**src/rtl/uart_pkg.sv**
```systemverilog
// uart_pkg
// Shared definitions for the UART transmit path: frame state encoding,
// parity-type selectors and the fixed line levels used by the framer.

package uart_pkg;

    // Frame states, in the order they appear on the line
    typedef enum logic [2:0] {
        IDLE   = 3'd0,
        START  = 3'd1,
        DATA   = 3'd2,
        PARITY = 3'd3,
        STOP   = 3'd4
    } uart_tx_state_e;

    // Parity type selector values
    localparam logic PAR_EVEN = 1'b0;
    localparam logic PAR_ODD  = 1'b1;

    // Line levels: the stop bit and the idle line share the same level
    localparam logic START_BIT  = 1'b0;
    localparam logic STOP_BIT   = 1'b1;
    localparam logic IDLE_LEVEL = 1'b1;

endpackage

```
**src/rtl/uart_tx_par_gen.sv**
```systemverilog
// uart_tx_par_gen
// Combinational parity generator for one transmit word. Even parity is the
// XOR of the data bits, odd parity its complement, matching the receive-side
// checker.

module uart_tx_par_gen
    import uart_pkg::*;
#(
    parameter int DATA_WIDTH = 8
) (
    input  logic [DATA_WIDTH-1:0] data,
    input  logic                  par_typ,
    output logic                  par_bit
);

    // Parity of the word according to the selected type
    always_comb begin
        par_bit = ^data;
        if (par_typ == PAR_ODD) begin
            par_bit = ~^data;
        end
    end

endmodule

```
**src/rtl/uart_tx_frame.sv**
```systemverilog
// uart_tx_frame
// Transmit framer: accepts one parallel word while idle and shifts it out as
// start / data (LSB first) / optional parity / stop, one bit per CLK.
// Optional feature macro: UART_TX_STOP2_EN adds the STOP2 port and support
// for two stop bits; without it every frame has exactly one stop bit.

module uart_tx_frame
    import uart_pkg::*;
#(
    parameter int DATA_WIDTH = 8
) (
    input  logic                  CLK,
    input  logic                  RST,
    input  logic [DATA_WIDTH-1:0] P_DATA,
    input  logic                  DATA_VALID,
    input  logic                  PAR_EN,
    input  logic                  PAR_TYP,
`ifdef UART_TX_STOP2_EN
    input  logic                  STOP2,
`endif
    output logic                  TX_OUT,
    output logic                  BUSY
);

    localparam int CNT_W = $clog2(DATA_WIDTH);
    localparam logic [CNT_W-1:0] LAST_BIT = CNT_W'(DATA_WIDTH - 1);

    localparam logic [2:0] ST_IDLE   = IDLE;
    localparam logic [2:0] ST_START  = START;
    localparam logic [2:0] ST_DATA   = DATA;
    localparam logic [2:0] ST_PARITY = PARITY;
    localparam logic [2:0] ST_STOP   = STOP;

    logic [2:0]            state;
    logic [CNT_W-1:0]      bit_cnt;
    logic [DATA_WIDTH-1:0] shift_reg;
    logic                  par_bit;
    logic                  par_en_lat;
    logic                  par_calc;
    logic                  accept;
`ifdef UART_TX_STOP2_EN
    logic                  stop2_lat;
    logic                  stop_second;
`endif

    // A request only counts while the line is idle; it is never queued
    assign accept = (state == ST_IDLE) && DATA_VALID;

    uart_tx_par_gen #(
        .DATA_WIDTH (DATA_WIDTH)
    ) u_par_gen (
        .data    (P_DATA),
        .par_typ (PAR_TYP),
        .par_bit (par_calc)
    );

    // Frame latches: capture word, parity and options at acceptance, then
    // shift the word right so bit 0 always holds the bit currently sent
    always_ff @(posedge CLK or negedge RST) begin
        if (!RST) begin
            shift_reg  <= '0;
            par_bit    <= 1'b0;
            par_en_lat <= 1'b0;
`ifdef UART_TX_STOP2_EN
            stop2_lat  <= 1'b0;
`endif
        end else if (accept) begin
            shift_reg  <= P_DATA;
            par_bit    <= par_calc;
            par_en_lat <= PAR_EN;
`ifdef UART_TX_STOP2_EN
            stop2_lat  <= STOP2;
`endif
        end else if (state == ST_DATA && bit_cnt != LAST_BIT) begin
            shift_reg <= shift_reg >> 1;
        end
    end

    // Frame sequencer; TX_OUT and BUSY are loaded with the value of the
    // state being entered so both leave the block straight from flops
    always_ff @(posedge CLK or negedge RST) begin
        if (!RST) begin
            state       <= ST_IDLE;
            bit_cnt     <= '0;
            TX_OUT      <= IDLE_LEVEL;
            BUSY        <= 1'b0;
`ifdef UART_TX_STOP2_EN
            stop_second <= 1'b0;
`endif
        end else begin
            case (state)
                ST_IDLE: begin
                    if (DATA_VALID) begin
                        state   <= ST_START;
                        bit_cnt <= '0;
                        TX_OUT  <= START_BIT;
                        BUSY    <= 1'b1;
`ifdef UART_TX_STOP2_EN
                        stop_second <= 1'b0;
`endif
                    end else begin
                        TX_OUT <= IDLE_LEVEL;
                        BUSY   <= 1'b0;
                    end
                end

                ST_START: begin
                    state   <= ST_DATA;
                    bit_cnt <= '0;
                    TX_OUT  <= shift_reg[0];
                end

                ST_DATA: begin
                    if (bit_cnt == LAST_BIT) begin
                        bit_cnt <= '0;
                        if (par_en_lat) begin
                            state  <= ST_PARITY;
                            TX_OUT <= par_bit;
                        end else begin
                            state  <= ST_STOP;
                            TX_OUT <= STOP_BIT;
                        end
                    end else begin
                        bit_cnt <= bit_cnt + 1'b1;
                        TX_OUT  <= shift_reg[1];
                    end
                end

                ST_PARITY: begin
                    state  <= ST_STOP;
                    TX_OUT <= STOP_BIT;
                end

                ST_STOP: begin
`ifdef UART_TX_STOP2_EN
                    if (stop2_lat && !stop_second) begin
                        stop_second <= 1'b1;
                        TX_OUT      <= STOP_BIT;
                    end else begin
                        stop_second <= 1'b0;
                        state       <= ST_IDLE;
                        TX_OUT      <= IDLE_LEVEL;
                        BUSY        <= 1'b0;
                    end
`else
                    state  <= ST_IDLE;
                    TX_OUT <= IDLE_LEVEL;
                    BUSY   <= 1'b0;
`endif
                end

                default: begin
                    state   <= ST_IDLE;
                    bit_cnt <= '0;
                    TX_OUT  <= IDLE_LEVEL;
                    BUSY    <= 1'b0;
                end
            endcase
        end
    end

endmodule
```
**config.mk**
```make
export PLATFORM = asap7
export DESIGN_NAME = uart_tx_frame
export DESIGN_NICKNAME = d
export VERILOG_FILES = /design/src/rtl/uart_pkg.sv /design/src/rtl/uart_tx_par_gen.sv /design/src/rtl/uart_tx_frame.sv
export SDC_FILE = /design/constraint.sdc
export NUM_CORES = 1
export LEC_CHECK = 0
export ABC_AREA = 1
export BUFFER_PORTS_ARGS = -buffer_cell BUFx2_ASAP7_75t_R
export CAP_MARGIN = 20
export CORE_MARGIN = 1
export CORE_UTILIZATION = 25
export CORNER = WC
export CTS_CLUSTER_SIZE = 10
export DETAILED_ROUTE_END_ITERATION = 16
export GPL_ROUTABILITY_DRIVEN = 0
export GPL_TIMING_DRIVEN = 0
export HOLD_SLACK_MARGIN = 8.0
export PLACE_DENSITY = 0.54
export SKIP_LAST_GASP = 1
export SLEW_MARGIN = 20
export SYNTH_ARGS = -nofsm -noshare
export SYNTH_HDL_FRONTEND = slang
export SYNTH_HIERARCHICAL = 1
export SYNTH_MINIMUM_KEEP_SIZE = 0
export SYNTH_SLANG_ARGS = --single-unit
export TNS_END_PERCENT = 1
```
**constraint.sdc**
```tcl
# times in ps, capacitances in fF
create_clock -name CLK -period 380 [get_ports CLK]
set_input_delay 76 -clock CLK [delete_from_list [all_inputs] [get_ports CLK]]
set_output_delay 76 -clock CLK [all_outputs]
set_load 2 [all_outputs]
```
# Word level (Yosys, flattened, before mapping)
# Index checks and enable logic that the tools add are counted.
[classes]
addsub = 1
n_eq_ne = 8
muxes = 16
bitwise_logic = 1
reduce_logical = 10
[op_table]
columns = ["op", "n"]
rows = [
  ["$mux W8", 2],
  ["$mux W3", 5],
  ["$pmux W3 S4", 1],
  ["$pmux W3 S3", 1],
  ["$reduce_xnor A8 Y1", 1],
  ["$reduce_xor A8 Y1", 1],
  ["$eq A3 B2 Y1 const B", 2],
  ["$eq A3 B3 Y1 const B", 2],
  ["$mux W1", 5],
  ["$reduce_and A2 Y1", 2],
  ["$add A3 B1 Y3 const B", 1],
  ["$eq A3 B1 Y1 const B", 1],
  ["$logic_not A3 Y1", 1],
  ["$ne A3 B3 Y1 const B", 1],
  ["$pmux W1 S3", 1],
  ["$reduce_or A3 Y1", 1],
  ["$logic_and A1 B1 Y1", 2],
  ["$ne A2 B1 Y1 const B", 1],
  ["$ne A2 B2 Y1 const B", 1],
  ["$pmux W1 S2", 1],
  ["$reduce_bool A2 Y1", 1],
  ["$reduce_or A2 Y1", 1],
  ["$not A1 Y1", 1],
]
[totals]
ff_bits = 18
in_bits = 13

# Logic depth before layout (Yosys ltp)
# Gate-level depths: netlist of the first run.
[logic_depth]
word_depth = 4
depth_mapped = 7
ltp_nobuf = 7

# Cells and area by module
# The synthesis of the first run kept the hierarchy.
[modules_own_cells]
columns = ["mod", "instances", "cells_each", "area_each_um2", "seq_area_each_um2"]
rows = [
  ["uart_tx_frame", 1, 128, 16.665, 6.823],
  ["uart_tx_par_gen", 1, 24, 2.960, 0.000],
]

# Least setup slack after synthesis of the first run
# Ideal clock, no wire load.
[synth_timing]
path_kind = "register to register"
startpoint = "register state[1]"
endpoint = "register state[0]"
arrival_ps = 327.2
required_time_ps = 343.9
path_slack_ps = 16.8
path_stages_with_launch = 7
path_buffers = 0
period_less_slack_ps = 363.2
cell_sequence = "DFFASRHQNx1 > INVx1 > NAND3x1 > NOR2x1 > INVx1 > NAND2x1 > NOR2x1"
[synth_between]
elab_chain_len = 3
word_cells_on_any_way = 8
[synth_rtl]
columns = ["element", "line_no", "source"]
rows = [
  ["start, declared", "uart_tx_frame.sv:34", "logic [2:0] state;"],
  ["start signal, assigned", "uart_tx_frame.sv:83", "state <= ST_IDLE;"],
  ["start signal, assigned", "uart_tx_frame.sv:94", "state <= ST_START;"],
  ["start signal, assigned", "uart_tx_frame.sv:108", "state <= ST_DATA;"],
  ["$eq A3 B2 Y1 or $logic_not A3 Y1 (tied branches)", "uart_tx_frame.sv:91", "case (state)"],
  ["$ne A2 B1 Y1 (no line) or $ne A2 B2 Y1 (tied branches)", "n/a", ""],
  ["$reduce_and A2 Y1 (no line)", "n/a", ""],
]
# Several ways; a longest one is shown, not always the timed one.
# A chain may end at the register's enable or synchronous reset.

# Worst setup path after layout of the first run
[layout_timing]
startpoint = "register state[1]"
endpoint = "register shift_reg[6]"
[layout_between]
elab_chain_len = 3
word_cells_on_any_way = 6
[layout_rtl]
columns = ["element", "line_no", "source"]
rows = [
  ["$eq A3 B2 Y1 or $logic_not A3 Y1 (tied branches)", "uart_tx_frame.sv:74, uart_tx_frame.sv:47", ""],
  ["$logic_and A1 B1 Y1, on equally long branches", "uart_tx_frame.sv:74, uart_tx_frame.sv:47", ""],
  ["$reduce_bool A2 Y1 (no line) or $mux W8 (tied branches)", "n/a", ""],
  ["end signal, assigned", "uart_tx_frame.sv:75", "shift_reg <= shift_reg >> 1;"],
  ["end, declared", "uart_tx_frame.sv:36", "logic [DATA_WIDTH-1:0] shift_reg;"],
]
# Several ways; a longest one is shown, not always the timed one.

==> results.md, run 1 <==
STA:
- Setup violations remaining at the end of the flow were counted as 5.
- The fmax is 2.601 GHz.
- The hold violation total from the final report came to 0.
- The post-route minimum period is 384.5 ps.
- Across all hold checks on the routed design, the worst slack comes to 16.36 ps.
- Across the routed clock network, the largest skew measured is 5.277 ps.
- The transition at the pin with the smallest max-transition slack is roughly 130 ps.
- The remaining max-slew budget at the tightest pin is 60.05%.
- The part of the cycle the worst path needs is 101.2%.
- Setup repair after global routing could not meet its margin everywhere.
- The smallest setup slack after layout is -4.521 ps.
- The setup TNS is -18.14 ps.
- The number of slew-limit violations in the final report is 0.

CTS:
- The clock edge transition at the registers on the reported setup and hold paths is 48 ps.
- The CTS tree is done.
- The library cell used as clock root buffer is BUFx2.
- The later-pin clock latency in the skew report is roughly 66 ps.
- TritonCTS created 3 clock buffers.
- The maximum level of the CTS H-tree is 1.
- In this run the deepest clock path goes through 2 buffers.
- Clock tree synthesis found a total of 18 sinks.

Power:
- The total power consumption of the routed design is around 0.00025 W.
- For this design the static power due to leakage is 192.8 nW.
- VDD sags by at most 2.143 mV.
- The power per unit of standard cell area is 10610 nW/um2.

Route:
- The post-detailed-route via-to-cell ratio is 4.952.
- The count of vias placed by the detailed router is roughly 1200.
- The remaining antenna violation count after routing is 0.
- Summed over all layers, the routed wires come to about 310 um.
- The post-detailed-route DRC marker count is 0.
- The pre-antenna-repair detailed-routing pass consisted of 3 iterations.
- In this run, the number of DRC markers left after iteration 0 of detailed routing was 15.
- The wire length per cell after detailed routing is approximately 1.2 um.

Global routing:
- The pin count of the biggest net entering global routing is 19.
- The remaining global-route overflow is 0.
- The first global-routing pass estimated ~540 um of wire.
- The global routing usage summed across all routing layers is between 3 and 4%.
- The via count of the first global-routing pass is approximately 1200.

Logic synthesis:
- After technology mapping, the gate count stands at 152.
- Of the post-synthesis cell area, the dominant cell type holds 34.77%.
- The synthesized netlist occupies a cell area of between 15 and 20 um2.
- The share of async-settable or async-resettable flops after synthesis is 100.0%.
- The synthesized design contains 18 register bits.
- In the synthesized netlist the dominant register cell turns out to be DFFASRHQNx1.
- In the synthesized netlist, the cells that appear most often are 27 x INVx1, 24 x NAND2x1, 19 x NOR2x1, 18 x DFFASRHQNx1, 16 x OAI21x1.
- The most area-hungry cell type in the Yosys netlist is DFFASRHQNx1.
- The portion of the post-synthesis area used by sequential elements is 34.77%.
- The synthesized area per cell is 0.1291 um2.
- Ranked by total cell area, the synthesized netlist is headed by DFFASRHQNx1 35%, NAND2x1 11%, OAI21x1 9.5%.
- The number of library cell types mapped by synthesis is 25.
- Yosys instantiated no cell more often than INVx1.
- The yosys synthesis warning count is 33.

Outcome:
- The run finished, with violations left.
- The checks that failed: negative setup slack.

Run:
- The count of max-cap constraint violations is 0.

Place:
- Before CTS, the worst setup slack after placement is -24.85 ps.
- The quantity of I/O buffers inserted on ports is 14.
- The estimated wirelength of the detail-placed design is roughly 250 um.

Floorplan:
- In this run the count of I/O pins placed on the die edge is 15.
- The vertical die dimension is 10.86 um.
- The die is between 10 and 15 um wide.
- The number of placement rows is 32.
- The initial standard-cell utilization of the core is 25.81%.
- The full die area is 117.9 um2.
- The placeable core region is 76.05 um2.

Critical path:
- The endpoint identified for the worst register-to-register timing path is shift_reg[6].
- Data arrives at the worst endpoint at 424 ps.
- The reg-to-reg setup timing slack is -5 ps.
- The worst-path maximum fanout is 9.
- The worst reg-to-reg path cell count is 5.
- The cell type of the slowest stage on the worst timing path is DFFASRHQNx1.
- Among the stages of the critical path, the cell type that occurs most often is NAND2x1.
- STA puts the critical path data required time at around 420 ps.
- Traced cell by cell, the critical path runs through NAND2x2 > NOR2x2 > AOI21x1 > NAND2x1 > NAND2x1.
- The startpoint-to-endpoint class of the critical path is reg2reg.
- On the worst path, the slowest cell contributes a delay of 133 ps.
- STA classifies the critical path endpoint as a flip-flop.
- The type of origin of the critical path is a flip-flop.
- The reg-to-reg startpoint is state[1].

Hold path:
- The worst hold path belongs to the class in2async.

Finish:
- The net total in the final layout is 202.
- The fraction of final layout cells sized beyond drive strength 1 is 21.39%.
- Compared with the post-synthesis result, the final layout area differs by 20.73%.
- The number of flip-flops in the largest register is 8.
- The count of inserted antenna diode cells is 0.
- The core utilization of the finished layout is 31.15%.
-- metal layers --
layer	vias up	wire length [um]	GRT usage, %
M1	512	-	-
M2	695	142	7.788
M3	26	143	6.507
M4	10	14	1.538
M5	0	11	0.8681
M6	0	0	0
M7	-	0	0
-- layout by cell type, fill, tap and decap left out --
cell,n
INVx1,26
NAND2x1,24
BUFx2,19
NOR2x1,19
DFFASRHQNx1,18
TIEHIx1,18
OAI21x1,16
AO21x1,6
AND2x2,5
NAND2x2,5
AOI21x1,4
NOR3x1,3
NAND3x1,3
XOR2x1,3
AND3x1,2
NOR2x2,2
OR3x1,2
OAI22x1,2
XOR2x2,2
BUFx6f,1
INVx5,1
INVx2,1
NAND3x2,1
BUFx4f,1
OA211x2,1
XNOR2x2,1
XNOR2x1,1
-- per-stage QoR --
stage,instance area [um2],std cells
2_1_floorplan,20.37,169
3_3_place_gp,23.26,247
3_5_place_dp,23.26,247
4_1_cts,23.68,251
5_1_grt,23.69,251
6_report,23.69,251
-- layout make-up --
| class | count | area [um2] |
|---|---|---|
| inverter | 28 | 1.298 |
| buffer | 3 | 0.3353 |
| sequential | 18 | 6.823 |
| tap | 64 | 1.866 |
| tie | 18 | 0.7873 |
| fill | 403 | 52.36 |
| multi-input combinational | 102 | 11.27 |
| timing repair buffer | 15 | 1.094 |
| clock buffer | 3 | 0.2187 |
-- worst max-delay path by stage --
stage | to | cells after the start | slack, ps | startpoint
floorplan | state[0] | 6 | 17 | state[1]
global placement | state[0] | 6 | -26 | state[1]
detailed placement | state[0] | 6 | -25 | state[1]
CTS | state[0] | 6 | -5 | state[1]
global route | shift_reg[6] | 5 | -21 | state[1]
finish | shift_reg[6] | 5 | -5 | state[1]
-- cell families after synthesis --
kind of cell,count (synthesis),synth area share (%)
DFF,18,34.77
AOI/OAI and AO/OA,29,16.64
other,1,0.2229
xor gates and xnor gates,7,6.018
and+or+nand+nor,66,34.10
buffers and inverters,31,8.247
-- power by group --
| part | internal (W) | switching (W) | total (W) | leakage (nW) |
|---|---|---|---|---|
| registers | 0.0000659 | 0.0000128 | 0.0000787 | 39.2 |
| clock network | 0.00000640 | 0.0000133 | 0.0000197 | 2.83 |
| logic | 0.0000590 | 0.0000939 | 0.000153 | 151 |
| total | 0.000131 | 0.000120 | 0.000251 | 193 |
-- worst max-delay path: cells and delay by family (launching register included) --
kind | cells | cell delay [ps]
AND/OR/NAND/NOR | 4 | 155
flip-flops | 1 | 133
AO/OA/AOI/OAI | 1 | 67
-- what timing repair did --
action / CTS / global route
setup buffers: 1 / 0
hold buffers: 0 / 0
gates cloned: 0 / 0
hold endpoints to repair: 0 / 0
gates resized for setup: 1 / 1
endpoints found under the setup margin: 9 / 9
Note: power is estimated with default switching activity, not from simulation.
==> run 2: changes to the inputs <==
--- a/config.mk
+++ b/config.mk
@@ -16,7 +16,7 @@
 export GPL_ROUTABILITY_DRIVEN = 0
 export GPL_TIMING_DRIVEN = 0
 export HOLD_SLACK_MARGIN = 8.0
-export PLACE_DENSITY = 0.54
+export PLACE_DENSITY = 0.56
 export SKIP_LAST_GASP = 1
 export SLEW_MARGIN = 20
 export SYNTH_ARGS = -nofsm -noshare
==> constraint.sdc (replaced) <==
# times in ps, capacitances in fF
create_clock -name CLK -period 320 [get_ports CLK]
set_input_delay 64 -clock CLK [delete_from_list [all_inputs] [get_ports CLK]]
set_output_delay 64 -clock CLK [all_outputs]
set_load 2 [all_outputs]
==> run 2 against run 1 <==
Effect of this change: the run still ends with negative setup slack unresolved; critical endpoint unchanged; combinational power up 41%; sequential share of layout area down 1.5 points; worst hold slack better by 3.4 ps; power up 31%; utilization up 1.7 points; die area unchanged; final area up 5.4%; first-iteration DRC count down 40%; register-to-register slack worse by 16 ps; fmax up 13%; non-clock buffer count up 13; via count up 5.4%.
==> results.md, run 2 (same netlist as run 1, synthesis figures left out) <==
STA:
- The post-route minimum period is 341.0 ps (-43.56 ps).
- The smallest setup slack after layout is -20.96 ps (-16.44 ps).
- The setup TNS came to -212.3 ps (-194.2 ps).
- Setup repair after global routing could not meet its margin everywhere.
- The fmax is 2.933 GHz (+13%).
- The final number of setup-violating endpoints came to 14 (+9).
- The remaining max-slew budget at the tightest pin was 59.75% (-0.30 points).
- The number of slew-limit violations in the final report is 0 (unchanged).
- The transition at the pin with the smallest max-transition slack is 128.8 ps (+0.9711 ps).
- The hold violation total from the final report came to 0 (unchanged).
- The final clock skew is 5.735 ps (+0.4585 ps).
- The worst hold slack across all endpoints came to 19.79 ps (+3.434 ps).
- The part of the cycle the worst path needs is 106.5% (+5.4 points).

Finish:
- The area occupied by registers was 6.823 um2 (unchanged).
- From synthesis to final layout, the design area changed by 27.19%.
- The number of flip-flops in the largest register is 8 (unchanged).
- The fraction of final layout cells sized beyond drive strength 1 is 28.00% (+6.6 points).
- The library cells used most frequently in the layout, excluding fill and tap cells, are 25 x INVx1, 25 x BUFx2, 24 x NAND2x1.
- The core utilization of the finished layout is 32.82% (+1.7 points).
- The net total in the final layout came to 215 (+6.4%).
- The footprint of the multi-input gates came to 11.39 um2 (+1.0%).
- The number of filler cells placed in the layout is 400 (-0.74%).
- The count of inserted antenna diode cells is 0 (unchanged).

Floorplan:
- The placeable core region came to 76.05 um2 (unchanged).
- The die boundary width came to 10.86 um (unchanged).
- The initial standard-cell utilization of the core was 25.81% (unchanged).
- The vertical die dimension is 10.86 um (unchanged).
- The full die area is 117.9 um2 (unchanged).
- The top-level I/O count is 15 (unchanged).
- The number of placement rows was 32 (unchanged).

Critical path:
- The critical path goes through BUFx3 > NAND2x1 > NOR2x2 > AOI21x1 > BUFx6f > NAND2x1 > NAND2x1.
- The required time of the critical path is 360 ps (-60 ps).
- The worst-path maximum fanout is 7 (-2).
- The startpoint-to-endpoint class of the critical path is reg2reg.
- The delay of the slowest cell on the worst path was 112 ps (-21 ps).
- The most common cell type on the critical path is NAND2x1.
- The cell type of the slowest stage on the worst timing path is DFFASRHQNx1.
- The arrival time at the worst endpoint is 381 ps (-43 ps).
- The type of origin of the critical path is a flip-flop.
- The endpoint kind of the worst setup timing path is a flip-flop.

Route:
- The count of vias placed by the detailed router is 1310 (+5.4%).
- The overall routed net length came to 344 um (+11%).
- The post-detailed-route DRC marker count is 0 (unchanged).
- The detailed-routing iteration count for the pre-antenna-repair pass came to 3 (unchanged).
- The remaining antenna violation count after routing was 0 (unchanged).
- The violation count after the first detailed-route iteration is 9 (-6).
- The post-detailed-route via-to-cell ratio is 4.962 (+0.20%).
- The wire length per cell after detailed routing is 1.303 um (+5.2%).

Place:
- The quantity of I/O buffers inserted on ports is 14 (unchanged).
- The worst slack at placement is -69.81 ps (-44.96 ps).
- The estimated wirelength of the detail-placed design is 256.8 um (+1.6%).

Outcome:
- The run finished, with violations left.
- The final reports fail on negative setup slack.

CTS:
- The number of buffers added by the clock tree synthesis step is 3 (unchanged).
- The clock edge transition at the registers on the reported setup and hold paths is 48 ps (about the same).
- TritonCTS built the clock tree.
- The tree is rooted in a BUFx2.
- The later-pin clock latency in the skew report is 66 ps (about the same).
- The number of clock sinks seen by CTS is 18 (unchanged).
- The maximum number of buffers from clock root to sink is 2 (unchanged).
- The maximum level of the CTS H-tree is 1 (unchanged).

Power:
- The peak ir drop on the vdd network came to 2.670 mV (+25%).
- The total power consumption of the routed design was 0.0003305 W (+31%).
- The leakage power total is 214.6 nW (+11%).
- The power per unit of standard cell area was 13240 nW/um2 (+25%).

Hold path:
- The path type of the worst min-delay path is in2reg.

Global routing:
- The via count of the first global-routing pass is 1297 (+5.4%).
- The global-route wire length before repair was 585 um (+9.3%).
- The global routing usage summed across all routing layers was 3.791% (+0.37 points).
- The remaining global-route overflow is 0 (unchanged).
- The pin count of the biggest net entering global routing is 19 (unchanged).

Run:
- The count of max-cap constraint violations is 0 (unchanged).
[run 2: cell count changes in the layout (fill, tap and decap cells not counted), sizes merged]
cell,delta
BUF,+13
[run 2: through the flow]
stage,area (um2),std cells
floorplan,20.38,169
global placement,23.27,247
detailed placement,23.27,247
CTS,24.74,262
global route,24.96,264
finish,24.96,264
[run 2: timing repair]
action / in CTS / in global routing
hold buffers: 1 / 0
setup endpoints to repair: 18 / 16
pin swaps: 5 / 1
hold endpoints to repair: 9 / 0
gates resized for setup: 4 / 2
setup buffers: 11 / 2
[run 2: routing by layer]
metal  wire length, um  track usage [%]  up-vias  share of wire, %
M7                   0                0        -                 0
M6                   0                0        0                 0
M5                  14            1.007        0               4.1
M4                  21            1.571       16               6.1
M3                 169            7.639       50                49
M2                 139            8.207      707                40
M1                   -                -      537                 -
[run 2: path summary, 6_finish.rpt]
| path | start | endpoint | slack [ps] | depth (start not counted) |
|---|---|---|---|---|
| setup / recovery | state[0] | shift_reg[6] | -21 | 7 |
| hold / removal | PAR_EN | par_en_lat | 20 | 2 |
| setup reg to reg | state[0] | shift_reg[6] | -21 | 7 |
| hold reg to reg | bit_cnt[2] | bit_cnt[2] | 96 | 1 |
| max in group asynchronous | RST | TX_OUT | 222 | 2 |
| min in group asynchronous | RST | state[0] | 28 | 2 |
[run 2: power by group]
| group | leakage, nW | internal (W) | switching [W] | total (W) |
|---|---|---|---|---|
| clock | 2.83 | 0.00000760 | 0.0000157 | 0.0000233 |
| sequential | 39.2 | 0.0000783 | 0.0000140 | 0.0000923 |
| combinational | 173 | 0.0000916 | 0.000123 | 0.000215 |
| total | 215 | 0.000177 | 0.000153 | 0.000330 |
[run 2: final cells by class]
cell class                 instances  area share [%]
buffer                             3           1.460
clock buffer                       3          0.8762
inverter                          28           5.257
multi-input combinational        102           45.62
sequential                        18           27.34
tap                               64           7.477
tie                               18           3.154
timing repair buffer              28           8.820
[run 2: worst max-delay path: cells and delay by family (launching register included)]
family,cells,cell delay (ps)
DFF,1,112
and+or+nand+nor,4,100
buffers and inverters,2,77
AOI/OAI and AO/OA,1,23
==> run 3: changes to the inputs <==
--- a/config.mk
+++ b/config.mk
@@ -17,6 +17,7 @@
 export GPL_TIMING_DRIVEN = 0
 export HOLD_SLACK_MARGIN = 8.0
 export PLACE_DENSITY = 0.56
+export REMOVE_ABC_BUFFERS = 1
 export SKIP_LAST_GASP = 1
 export SLEW_MARGIN = 20
 export SYNTH_ARGS = -nofsm -noshare
==> run 3 against run 2 <==
Effect of this change: the flow still finishes with violations (negative setup slack); utilization increased by 0.19 points; die area unchanged; sequential share of layout area down 0.16 points; combinational power fell by 3%; setup slack got worse by 1.0 ps; global-route usage fell by 0.22 points; final area is 0.58% higher; worst hold slack worse by 3.5 ps; clock skew grew 1.9 ps; sequential power grew 2%; fmax decreased by 0.31%; largest cell class unchanged.
==> results.md, run 3 (same netlist as run 1, synthesis figures left out) <==
Outcome:
- The flow ran to the end, but the final reports show violations.
- The checks that failed: negative setup slack.

Global routing:
- The pin count of the biggest net entering global routing is 19 (unchanged).
- The remaining global-route overflow is 0 (unchanged).
- The via count of the first global-routing pass came to 1250 (-3.6%).
- The global routing usage summed across all routing layers is 3.567% (-0.22 points).
- The global-route wire length before repair is 554 um (-5.3%).

STA:
- The smallest setup slack after layout is -22.01 ps (-1.050 ps).
- The transition at the pin with the smallest max-transition slack was 130.3 ps (+1.505 ps).
- The final number of setup-violating endpoints is 16 (+2).
- The part of the cycle the worst path needs is 106.9% (+0.33 points).
- Setup repair after global routing could not meet its margin everywhere.
- The fmax came to 2.924 GHz (-0.31%).
- The final clock skew is 7.641 ps (+1.905 ps).
- The remaining max-slew budget at the tightest pin is 59.28% (-0.47 points).
- The post-route minimum period is 342.0 ps (+1.050 ps).
- The number of slew-limit violations in the final report is 0 (unchanged).
- The hold violation total from the final report is 0 (unchanged).

Floorplan:
- The number of placement rows came to 32 (unchanged).
- The placeable core region is 76.05 um2 (unchanged).
- The vertical die dimension came to 10.86 um (unchanged).
- The top-level I/O count is 15 (unchanged).
- The full die area is 117.9 um2 (unchanged).
- The die boundary width is 10.86 um (unchanged).
- The initial standard-cell utilization of the core is 25.81% (unchanged).

Critical path:
- The required time of the critical path is 361 ps (about the same).
- The worst register-to-register path ends at shift_reg[4].
- The end point of the critical path is shift_reg[4].
- The reg-to-reg setup timing slack is -22 ps (about the same).
- The delay of the slowest cell on the worst path is 112 ps (about the same).
- The cell family with the largest share of critical-path delay is flip-flops.
- In this run the critical register-to-register path is launched from state[2].
- The most common cell type on the critical path is NOR2x1.
- The endpoint kind of the worst setup timing path is a flip-flop.
- STA classifies the critical path startpoint as a flip-flop.
- The number of gates on the worst path with buffers counted came to 7 (unchanged).
- The worst-path maximum fanout is 4 (-3).
- The startpoint-to-endpoint class of the critical path is reg2reg.
- The launching element of the worst setup path is state[2].
- The critical path buffer and inverter count was 2 (unchanged).
- The arrival time at the worst endpoint is 383 ps (+2 ps).
- The worst reg-to-reg path cell count is 7 (unchanged).
- Traced cell by cell, the critical path runs through BUFx3 > NAND2x2 > NOR2x2 > BUFx2 > NOR2x1 > NOR2x1 > OAI21x1.
- The cell type of the slowest stage on the worst timing path is DFFASRHQNx1.

Finish:
- The count of inserted antenna diode cells is 0 (unchanged).
- The fraction of final layout cells sized beyond drive strength 1 is 28.50% (+0.50 points).
- The number of filler cells placed in the layout is 377 (-5.8%).
- The net total in the final layout was 214 (-0.47%).
- The top cell types in the final layout, fill and taps aside, are 25 x INVx1, 25 x BUFx2, 23 x NAND2x1.
- The core utilization of the finished layout was 33.01% (+0.19 points).
- The number of flip-flops in the largest register is 8 (unchanged).
- The post-synthesis to final-layout area growth is 27.93%.
- The number of standard cells in the layout, taps in and fillers out is 264 (unchanged).

Route:
- The count of vias placed by the detailed router is 1284 (-2.0%).
- The remaining antenna violation count after routing came to 0 (unchanged).
- The post-detailed-route via-to-cell ratio came to 4.864 (-2.0%).
- The wire length per cell after detailed routing is 1.235 um (-5.2%).
- The post-detailed-route DRC marker count came to 0 (unchanged).
- The overall routed net length was 326 um (-5.2%).
- The detailed-routing iteration count for the pre-antenna-repair pass is 2 (-1).
- The violation count after the first detailed-route iteration was 23 (+14).

CTS:
- The later-pin clock latency in the skew report is 69 ps (+3 ps).
- The clock edge transition at the registers on the reported setup and hold paths was 54 ps (+6 ps).
- The number of clock sinks seen by CTS came to 18 (unchanged).
- The number of buffers added by the clock tree synthesis step is 3 (unchanged).
- The library cell used as clock root buffer is BUFx2.
- The maximum level of the CTS H-tree is 1 (unchanged).
- The maximum number of buffers from clock root to sink is 2 (unchanged).
- The CTS tree is done.

Power:
- The total internal power is 0.0001825 W (+2.8%).
- The fraction of power consumed by the clock network came to 9.8% (+2.7 points).
- The net switching component of the power is 0.0001524 W (-0.28%).
- The leakage power total came to 218.5 nW (+1.8%).
- The net switching share of the total power is 45.47% (-0.76 points).
- The part of the power in registers was 28.0% (about the same).
- The part of the total power dissipated in combinational logic came to 62.3% (-2.7 points).
- The power per unit of standard cell area came to 13350 nW/um2 (+0.81%).
- The peak ir drop on the vdd network is 3.189 mV (+19%).

Place:
- The cell count after placement is 244 (-1.2%).
- The estimated wirelength of the detail-placed design is 247.9 um (-3.5%).
- The quantity of I/O buffers inserted on ports is 14 (unchanged).

Run:
- The count of max-cap constraint violations is 0 (unchanged).

Hold path:
- In this run the worst hold path is classified as in2reg.
- The worst min-delay path startpoint is PAR_EN.
==> run 3: cell types whose count changed in the layout (fill, tap and decap cells not counted) <==
cell,delta
BUFx3,-1
BUFx8,+1
NAND2x1,-1
NAND2x2,+1
==> run 3: area by class of cell <==
class	count	area [um2]	share of cell area (%)
multi-input combinational	102	11.45	45.59
sequential	18	6.823	27.18
timing repair buffer	30	2.479	9.872
tap	64	1.866	7.433
inverter	28	1.312	5.226
tie	18	0.7873	3.136
clock buffer	4	0.3937	1.568
==> run 3: routing by layer <==
layer / vias to the layer above / GRT usage [%] / wire, um
M1: 537 / - / -
M2: 698 / 8.663 / 140
M3: 43 / 6.662 / 153
M4: 6 / 1.638 / 26
M5: 0 / 0.4167 / 5
M6: 0 / 0 / 0
M7: - / 0 / 0
==> run 3: timing repair <==
action | 4_1_cts | 5_1_grt
pin swaps | 3 | 0
hold buffers | 1 | 0
gates resized for setup | 10 | 1
endpoints found under the hold margin | 17 | 0
endpoints found under the setup margin | 18 | 16
setup buffers | 15 | 0
cloned | 0 | 0
==> run 3: power groups by stage <==
| stage | Clock [W] | Sequential (W) | Combinational [W] |
|---|---|---|---|
| 2_1_floorplan | 0 | 0.0000976 | 0.000148 |
| 3_5_place_dp | 0 | 0.0000999 | 0.000170 |
| 4_1_cts | 0.0000333 | 0.0000937 | 0.000209 |
| 3_3_place_gp | 0 | 0.0000996 | 0.000170 |
| 5_1_grt | 0.0000347 | 0.0000956 | 0.000221 |
| 6_report | 0.0000328 | 0.0000937 | 0.000209 |
==> run 3: stage by stage <==
step | hold slack, ps | setup TNS [ps] | power (W) | instance area (um2) | setup slack (ps)
after floorplan | 21.16 | -746.8 | 0.0002454 | 20.03 | -86.72
after global placement | 92.55 | -1367 | 0.0002692 | 22.92 | -133.6
after detailed placement | 92.48 | -1366 | 0.0002700 | 22.92 | -135.6
after CTS | 15.46 | -165.1 | 0.0003363 | 25.05 | -16.39
after global routing | 12.18 | -429.7 | 0.0003511 | 25.11 | -35.29
final | 16.34 | -200.0 | 0.0003351 | 25.11 | -22.01
==> run 3: how the worst min path moves through the flow <==
stage | to | slack (ps) | depth (start not counted)
6_report | par_en_lat | 16 | 2
5_1_grt | par_en_lat | 12 | 2
3_5_place_dp | state[2] | 92 | 1
3_3_place_gp | state[2] | 93 | 1
2_1_floorplan | TX_OUT | 21 | 0
4_1_cts | par_en_lat | 15 | 2
==> run 3: worst reg2reg max path, stage delays in order (launching register included) <==
cell and delay, ps:
DFFASRHQNx1 112, BUFx3 42, NAND2x2 30, NOR2x2 30
BUFx2 42, NOR2x1 20, NOR2x1 20, OAI21x1 18
